--- config.mk ---
export PLATFORM = ihp-sg13g2
export DESIGN_NAME = title_rect_animator
export DESIGN_NICKNAME = d
export VERILOG_FILES = /design/src/rtl/title_pkg.sv /design/src/rtl/rect_offset_gen.sv /design/src/rtl/title_rect_animator.sv
export SDC_FILE = /design/constraint.sdc
export NUM_CORES = 1
export LEC_CHECK = 0
export ABC_CLOCK_PERIOD_IN_PS = 2750
export BUFFER_PORTS_ARGS = -buffer_cell sg13g2_buf_2
export CAP_MARGIN = 20
export CORE_ASPECT_RATIO = 1.25
export CORE_MARGIN = 20
export CORE_UTILIZATION = 42
export CTS_BUF_LIST = sg13g2_buf_4 sg13g2_buf_8
export DETAILED_ROUTE_END_ITERATION = 10
export GPL_TIMING_DRIVEN = 0
export PLACE_DENSITY_LB_ADDON = 0.12
export SKIP_CTS_REPAIR_TIMING = 1
export SYNTH_ARGS = -nofsm -noshare
export SYNTH_HDL_FRONTEND = slang
export SYNTH_SLANG_ARGS = --single-unit
export TNS_END_PERCENT = 20
--- constraint.sdc ---
create_clock -name clk -period 2.75 [get_ports clk]
set_input_delay 0.4125 -clock clk [delete_from_list [all_inputs] [get_ports clk]]
set_output_delay 0.4125 -clock clk [all_outputs]
set_load 0.02 [all_outputs]
--- src/rtl/title_pkg.sv ---
// Shared types and constants for the title-screen logo path.
package title_pkg;

  localparam int COORD_W  = 11;
  localparam int SCREEN_W = 640;
  localparam int SCREEN_H = 480;

  typedef enum logic [1:0] {
    IDLE  = 2'd0,
    SLIDE = 2'd1,
    HOLD  = 2'd2,
    BLINK = 2'd3
  } title_state_t;

endpackage

--- src/rtl/rect_offset_gen.sv ---
// Registered rectangle hit test and offset generator.
// One clk of latency from pixelX/pixelY to InsideRectangle/offsetX/offsetY.
// Reusable for any fixed-size box (logo, ball, player, score).
module rect_offset_gen
  import title_pkg::*;
#(
  parameter int OBJECT_WIDTH_X  = 60,
  parameter int OBJECT_HEIGHT_Y = 20
) (
  input  logic               clk,
  input  logic               resetN,
  input  logic [COORD_W-1:0] pixelX,
  input  logic [COORD_W-1:0] pixelY,
  input  logic [COORD_W-1:0] topLeftX,
  input  logic [COORD_W-1:0] topLeftY,
  input  logic               visible,
  output logic [COORD_W-1:0] offsetX,
  output logic [COORD_W-1:0] offsetY,
  output logic               InsideRectangle
);

  // Bounds are widened by one bit so right/bottom edges near the top of
  // the coordinate range cannot wrap.
  logic [COORD_W:0]   px_p0, py_p0, x_lo_p0, x_hi_p0, y_lo_p0, y_hi_p0;
  logic               inside_p0;
  logic [COORD_W-1:0] offx_p0, offy_p0;

  logic               inside_p1;
  logic [COORD_W-1:0] offx_p1, offy_p1;

  // Stage p0: combinational hit test against the current top-left corner.
  always_comb begin
    px_p0     = {1'b0, pixelX};
    py_p0     = {1'b0, pixelY};
    x_lo_p0   = {1'b0, topLeftX};
    y_lo_p0   = {1'b0, topLeftY};
    x_hi_p0   = x_lo_p0 + (COORD_W+1)'(OBJECT_WIDTH_X);
    y_hi_p0   = y_lo_p0 + (COORD_W+1)'(OBJECT_HEIGHT_Y);
    inside_p0 = visible &&
                (px_p0 >= x_lo_p0) && (px_p0 < x_hi_p0) &&
                (py_p0 >= y_lo_p0) && (py_p0 < y_hi_p0);
    offx_p0   = '0;
    offy_p0   = '0;
    if (inside_p0) begin
      offx_p0 = pixelX - topLeftX;
      offy_p0 = pixelY - topLeftY;
    end
  end

  // Stage p1: register the hit and offsets; cleared so a reset frame draws nothing.
  always_ff @(posedge clk or negedge resetN) begin
    if (!resetN) begin
      inside_p1 <= 1'b0;
      offx_p1   <= '0;
      offy_p1   <= '0;
    end else begin
      inside_p1 <= inside_p0;
      offx_p1   <= offx_p0;
      offy_p1   <= offy_p0;
    end
  end

  assign InsideRectangle = inside_p1;
  assign offsetX         = offx_p1;
  assign offsetY         = offy_p1;

endmodule

--- src/rtl/title_rect_animator.sv ---
// Title logo animator: slides the logo from START_Y down to REST_Y, holds it
// for HOLD_FRAMES, then (when TITLE_BLINK_EN is defined) blinks it with a
// BLINK_HALF-frame half-period. Without TITLE_BLINK_EN the logo stays in
// HOLD and visible indefinitely. All animation steps on startOfFrame;
// enable=0 drops back to IDLE on the next edge.
module title_rect_animator
  import title_pkg::*;
#(
  parameter int OBJECT_WIDTH_X  = 60,
  parameter int OBJECT_HEIGHT_Y = 20,
  parameter int REST_X          = 290,
  parameter int START_Y         = 0,
  parameter int REST_Y          = 200,
  parameter int SPEED           = 2,
  parameter int HOLD_FRAMES     = 60,
  parameter int BLINK_HALF      = 15
) (
  input  logic               clk,
  input  logic               resetN,
  input  logic               startOfFrame,
  input  logic               enable,
  input  logic               skip,
  input  logic [COORD_W-1:0] pixelX,
  input  logic [COORD_W-1:0] pixelY,
  output logic [COORD_W-1:0] offsetX,
  output logic [COORD_W-1:0] offsetY,
  output logic               InsideRectangle,
  output logic               animDone,
  output logic [COORD_W-1:0] topLeftY
);

  // One counter serves both the hold and blink periods.
  localparam int CNT_MAX = (HOLD_FRAMES > BLINK_HALF) ? HOLD_FRAMES : BLINK_HALF;
  localparam int CNT_W   = $clog2(CNT_MAX + 1);

  localparam logic [COORD_W-1:0] START_Y_C = COORD_W'(START_Y);
  localparam logic [COORD_W-1:0] REST_Y_C  = COORD_W'(REST_Y);
  localparam logic [COORD_W-1:0] REST_X_C  = COORD_W'(REST_X);
  localparam logic [COORD_W:0]   REST_Y_W  = (COORD_W+1)'(REST_Y);
  localparam logic [COORD_W:0]   SPEED_W   = (COORD_W+1)'(SPEED);

  title_state_t       state, state_nxt;
  logic [COORD_W-1:0] y_nxt;
  logic [CNT_W-1:0]   cnt, cnt_nxt;
  logic               visible, visible_nxt;
  logic [COORD_W:0]   y_sum;

  // Clamp a widened slide position to the rest row so the logo never overshoots.
  function automatic logic [COORD_W-1:0] sat_rest(input logic [COORD_W:0] sum);
    if (sum >= REST_Y_W) sat_rest = REST_Y_C;
    else                 sat_rest = sum[COORD_W-1:0];
  endfunction

  // Animation state, position, frame counter and visibility registers.
  always_ff @(posedge clk or negedge resetN) begin
    if (!resetN) begin
      state    <= IDLE;
      topLeftY <= START_Y_C;
      cnt      <= '0;
      visible  <= 1'b0;
    end else begin
      state    <= state_nxt;
      topLeftY <= y_nxt;
      cnt      <= cnt_nxt;
      visible  <= visible_nxt;
    end
  end

  // Next-state logic: enable=0 wins over everything, skip wins over a slide step.
  always_comb begin
    state_nxt   = state;
    y_nxt       = topLeftY;
    cnt_nxt     = cnt;
    visible_nxt = visible;
    y_sum       = {1'b0, topLeftY} + SPEED_W;
    if (!enable) begin
      state_nxt   = IDLE;
      cnt_nxt     = '0;
      visible_nxt = 1'b0;
    end else if (startOfFrame) begin
      unique case (state)
        IDLE: begin
          state_nxt   = SLIDE;
          y_nxt       = START_Y_C;
          cnt_nxt     = '0;
          visible_nxt = 1'b1;
        end
        SLIDE: begin
          visible_nxt = 1'b1;
          if (skip || (y_sum >= REST_Y_W)) begin
            state_nxt = HOLD;
            y_nxt     = REST_Y_C;
            cnt_nxt   = '0;
          end else begin
            y_nxt = sat_rest(y_sum);
          end
        end
        HOLD: begin
          visible_nxt = 1'b1;
          if (cnt == CNT_W'(HOLD_FRAMES - 1)) begin
`ifdef TITLE_BLINK_EN
            state_nxt = BLINK;
            cnt_nxt   = '0;
`else
            cnt_nxt   = cnt;
`endif
          end else begin
            cnt_nxt = cnt + 1'b1;
          end
        end
        BLINK: begin
`ifdef TITLE_BLINK_EN
          if (cnt == CNT_W'(BLINK_HALF - 1)) begin
            cnt_nxt     = '0;
            visible_nxt = ~visible;
          end else begin
            cnt_nxt = cnt + 1'b1;
          end
`else
          state_nxt   = HOLD;
          visible_nxt = 1'b1;
`endif
        end
        default: state_nxt = IDLE;
      endcase
    end
  end

  assign animDone = (state == HOLD) || (state == BLINK);

  rect_offset_gen #(
    .OBJECT_WIDTH_X (OBJECT_WIDTH_X),
    .OBJECT_HEIGHT_Y(OBJECT_HEIGHT_Y)
  ) u_rect (
    .clk            (clk),
    .resetN         (resetN),
    .pixelX         (pixelX),
    .pixelY         (pixelY),
    .topLeftX       (REST_X_C),
    .topLeftY       (topLeftY),
    .visible        (visible),
    .offsetX        (offsetX),
    .offsetY        (offsetY),
    .InsideRectangle(InsideRectangle)
  );

endmodule
==> results.json, run 1 <==
{
  "htreeDepth": 2,
  "layout_commonest_cell": "buf_2",
  "final_cell_mix": "buf_2, buf_1, dfrbpq_1",
  "drt_iter0_markers": 74,
  "ant_nets": 0,
  "antenna_found_initial": 0,
  "avgSynthCellArea_um2": 14.1,
  "power_per_cell_area_nw_per_um2": 218,
  "power.static_leakage_nw": 190,
  "grt_max_degree": 9,
  "syn_inst": 201,
  "synth.largest_area_cell": "dfrbpq_1",
  "tap_cells": 0,
  "cts.clk_slew.worst_paths_ns": 0.05,
  "wl_um": 6120,
  "dieArea_um2": 14900,
  "grt_pass1_wl_um": 9280,
  "netlist_top_cells_area": "dfrbpq_1, a221oi_1, o21ai_1",
  "wl_per_cell_um": 21.7,
  "yosysUniqueCellTypes": 30,
  "dr.pass1.iters": 4,
  "slowest_stage": "dfrbpq_1",
  "io_buffers": 46,
  "max_stage_delay_ns": 0.21,
  "vdd_drop_max_mv": 2.20,
  "clock-root-buffer": "buf_4",
  "reg2reg_slack_ns": 1.02,
  "overflow": 0,
  "hold_class": "reg2reg",
  "timing.final.crit_share_pct": 63.0,
  "setup_viol": 0,
  "crit_top_cell": "buf_1",
  "core_um2": 6340,
  "startpoint_type": "register",
  "synth_top_area_share_pct": 38.1,
  "gp_congestion": 0.514,
  "ys_seq_elements": 22,
  "crit_required_ns": 2.79,
  "dp_hpwl_um": 5120,
  "status": "finished, final reports clean",
  "worst_pin_slew_ns": 0.289,
  "path_cells": "buf_8, buf_1, inv_1, nor3_2, a21oi_1, nor3_1, buf_2, buf_1, nand2_1, a221oi_1",
  "crit_type": "reg2reg",
  "yosysSeqAreaShare_pct": 38.1,
  "fin_worst_skew_ns": 0.0103,
  "worstPathMaxFanout": 8,
  "cts_buffers": 5,
  "fanout_violations": 0,
  "fin_hold_ws_ns": 0.303,
  "setup_tns_ns": 0,
  "hold_viol_final": 0,
  "start_util_pct": 44.6,
  "synth.cell_area_um2": 2830,
  "area_growth_pct": 24.9,
  "yosysWarnings": 1,
  "die_w_um": 113,
  "via_per_inst": 5.27,
  "cp-end-kind": "register",
  "fmax_mhz": 578,
  "drc": 0,
  "fp-row-count": 23,
  "io_pins": 62,
  "antenna_cells": 0,
  "first_global_vias": 1449,
  "num_vias": 1487,
  "period_needed_ns": 1.73,
  "clk_latency_ns": 0.20,
  "cp_data_arrival_time_ns": 1.77,
  "final-max-slew-violation-count": 0,
  "die_h_um": 132,
  "clockBufferDepth": 2,
  "rsz0062_at_grt": "no",
  "grt_usage_pct": 5.72,
  "slew_headroom_pct": 88.5,
  "cts_tree": "done",
  "drv_cap": 0,
  "final_nets": 309,
  "clock_sinks": 22,
  "drive_gt1_share_pct": 22.3,
  "synth-main-ff-cell": "dfrbpq_1"
}
kinds of logic (layout without fill, tap and decap cells):
family          Yosys count  after routing  synth area share [%]
simple gates             75             75                  22.7
compound gates           54             54                  21.4
buf+inv                  39            106                  11.9
flops                    22             22                  38.1
xor+xnor                  7              7                  3.59
mux                       3              3                  1.99
other cells               1             15                 0.257
synth_stat cells (5+ instances only):
| cell | n |
|---|---|
| a21oi_1 | 9 |
| a221oi_1 | 15 |
| dfrbpq_1 | 22 |
| buf_1 | 19 |
| nor2_1 | 19 |
| nor3_1 | 6 |
| nand3_1 | 8 |
| nand2_1 | 15 |
| a22oi_1 | 5 |
| inv_1 | 13 |
| nand2b_1 | 7 |
| nor2b_1 | 7 |
| o21ai_1 | 19 |
| xnor2_1 | 6 |
power breakdown:
group | switching (mW) | internal (mW)
Clock | 0.0742 | 0.0693
Combinational | 0.0975 | 0.0724
Sequential | 0.00671 | 0.448
Total | 0.178 | 0.590
final timing paths:
check	startpoint	end	cells past startpoint
worst max-delay path	topLeftY[5]	u_rect.offsetY[3]	10
worst min-delay path	state[1]	state[1]	2
worst max register to register	topLeftY[5]	u_rect.offsetY[3]	10
worst min register to register	state[1]	state[1]	2
max in group asynchronous	resetN	u_rect.offsetY[1]	3
min in group asynchronous	resetN	u_rect.offsetY[4]	2
stage by stage:
step / worst slack (ns) / total power, mW / utilization, % / instance area (µm²) / cells
after floorplan: 1.46 / 0.573 / - / 2930 / 215
after global placement: 1.25 / 0.620 / 52.7 / 3350 / 261
after detailed placement: 1.05 / 0.630 / 54.3 / 3450 / 275
after CTS: 1.01 / 0.772 / 55.7 / 3530 / 282
after global routing: 0.879 / 0.802 / 55.7 / 3530 / 282
final: 1.02 / 0.769 / 55.7 / 3530 / 282
routing by layer:
metal	up-vias	GRT usage, %	routed length, µm
Metal1	853	-	-
Metal2	597	15.9	3720
Metal3	37	7.86	2210
Metal4	0	0	186
Metal5	-	0	0
critical path: cells and delay by family (launching register included):
| kind | cells | cell delay (ns) |
|---|---|---|
| AO/OA/AOI/OAI | 2 | 0.21 |
| AND/OR/NAND/NOR | 3 | 0.46 |
| flip-flops | 1 | 0.21 |
| buffers and inverters | 5 | 0.69 |
final cells by class:
cell class | count | area, µm²
clock buffers | 5 | 72.6
fillers | 391 | 2810
clock inverters | 2 | 10.9
tie cells | 15 | 109
multi-input cells | 139 | 1410
repair buffers | 60 | 519
flip-flops and latches | 22 | 1080
inverters | 13 | 70.8
plain buffers | 26 | 265
state kept, by name, indices dropped and copies added (netlist names):
signal / count
topLeftY: 7
u_rect.InsideRectangle: 1
state: 2
visible: 1
u_rect.offsetY: 5
u_rect.offsetX: 6
Power figures use the tool's default switching activity.
==> run 2, diff against run 1 <==
Settings changed: ABC_CLOCK_PERIOD_IN_PS 2750 to 1420.
Clock period 2.75 ns to 1.42 ns, I/O delays scaled along.
==> run 2 against run 1 <==
Combinational power increased by 140%. Utilization up 4.3 points. Via count rose by 3.8%. Fmax grew 25%. Critical path depth shrank 1. Clock power rose by 94%. Global-route usage stayed put. Clock skew is 0.0011 ns lower. Sequential power grew 95%. Sequential share of layout area shrank 2.1 points. Critical endpoint unchanged.
==> results.json, run 2 (synthesis results as in run 1) <==
{
  "status": "finished, final reports clean",
  "finalPower_mw": 1.57,
  "max_stage_delay_ns": 0.21,
  "period_needed_ns": 1.39,
  "tap_cells": 0,
  "crit_family": "compound AO/OA/AOI/OAI gates",
  "cts_buffers": 5,
  "fin_hold_ws_ns": 0.173,
  "timing.final.crit_share_pct": 97.8,
  "area_growth_pct": 34.6,
  "dp_slack_ns": -0.283,
  "final_nets": 324,
  "drc": 0,
  "core_um2": 6340,
  "fin_ws_ns": 0.0307,
  "top_register": "topLeftY",
  "htreeDepth": 2,
  "final_cell_mix": "buf_2, buf_1, o21ai_1, dfrbpq_1, nor2_1",
  "final-max-slew-violation-count": 0,
  "grt_pass1_wl_um": 9280,
  "drive_gt1_share_pct": 27.3,
  "crit_type": "reg2reg",
  "hold_class": "in2reg",
  "dp_hpwl_um": 5120,
  "fp-row-count": 23,
  "drv_cap": 0,
  "clockBufferDepth": 2,
  "cp_data_arrival_time_ns": 1.44,
  "rsz0062_at_grt": "yes",
  "first_global_vias": 1449,
  "antenna_cells": 0,
  "worstPathMaxFanout": 8,
  "fanout_violations": 0,
  "overflow": 0,
  "grt_usage_pct": 5.72,
  "dieArea_um2": 14900,
  "dr.pass1.iters": 4,
  "die_w_um": 113,
  "io_buffers": 46,
  "num_vias": 1544,
  "worst_pin_slew_ns": 0.287,
  "largest_reg_flops": 7,
  "clock_sinks": 22,
  "wl_um": 6400,
  "crit_required_ns": 1.47,
  "slowest_stage": "dfrbpq_2",
  "clk_latency_ns": 0.20,
  "setup_viol": 0,
  "path_cells": "buf_8, nor2b_2, a21oi_2, o21ai_1, a221oi_1, o21ai_1, buf_8, buf_16, a221oi_1",
  "drt_iter0_markers": 130,
  "power_per_cell_area_nw_per_um2": 412,
  "cts_tree": "done",
  "startpoint_type": "register",
  "crit_buf_inv": 3,
  "hold_viol_final": 0,
  "wirelength_metal2_um": 3940,
  "clock-root-buffer": "buf_4",
  "antenna_found_initial": 0,
  "layout_commonest_cell": "buf_2",
  "wl_per_cell_um": 21.5,
  "ant_nets": 0,
  "die_h_um": 132,
  "wl_metal4_um": 165,
  "final.fill_count": 372,
  "gp_congestion": 0.514,
  "via_per_inst": 5.20,
  "top_layer": "Metal4",
  "wl_metal3_um": 2290,
  "vdd_drop_max_mv": 6.52,
  "power.static_leakage_nw": 178,
  "fin_worst_skew_ns": 0.00917,
  "slew_headroom_pct": 88.5,
  "io_pins": 62,
  "start_util_pct": 44.6,
  "fmax_mhz": 720,
  "grt_max_degree": 9,
  "cp-end-kind": "register",
  "cts.clk_slew.worst_paths_ns": 0.05
}
-- run 2: stage by stage --
step	std cells	util [%]	TNS (ns)	cell area, µm²
5_1_grt	297	60.0	-0.341	3800
6_report	297	60.0	0	3800
2_1_floorplan	215	-	0	2930
3_3_place_gp	261	52.7	0	3350
3_5_place_dp	275	54.3	-2.63	3450
4_1_cts	282	55.7	-2.92	3530
-- run 2: path summary, 6_finish.rpt --
| kind | startpoint | end | slack [ns] | cells after the start |
|---|---|---|---|---|
| max | topLeftY[1] | u_rect.offsetY[3] | 0.03 | 9 |
| min | pixelY[0] | u_rect.offsetY[0] | 0.17 | 3 |
| max reg2reg | topLeftY[1] | u_rect.offsetY[3] | 0.03 | 9 |
| min reg2reg | state[1] | state[1] | 0.30 | 2 |
| max in group asynchronous | resetN | u_rect.offsetY[1] | 0.73 | 3 |
| min in group asynchronous | resetN | u_rect.offsetY[4] | 0.37 | 2 |
-- run 2: layout make-up --
type	instances	area, µm²	area share [%]
Multi-Input combinational cell	139	1440	37.9
Clock inverter	2	10.9	0.286
Timing Repair Buffer	77	797	20.9
Buffer	24	220	5.77
Tie cell	15	109	2.86
Sequential cell	22	1080	28.5
Inverter	13	72.6	1.91
Clock buffer	5	72.6	1.91
-- run 2: routing by layer --
layer / track usage [%] / vias to the layer above
Metal3: 7.86 / 36
Metal5: 0 / -
Metal2: 15.9 / 618
Metal4: 0 / 0
Metal1: - / 890
-- run 2: worst min-delay path: cells and delay by family --
kind | cells | cell delay [ns]
buf+inv | 1 | 0.06
compound gates | 1 | 0.03
simple gates | 1 | 0.03
-- run 2: power breakdown --
part           internal (mW)  switching (mW)
combinational          0.197           0.203
sequential             0.871          0.0164
clock                  0.134           0.145
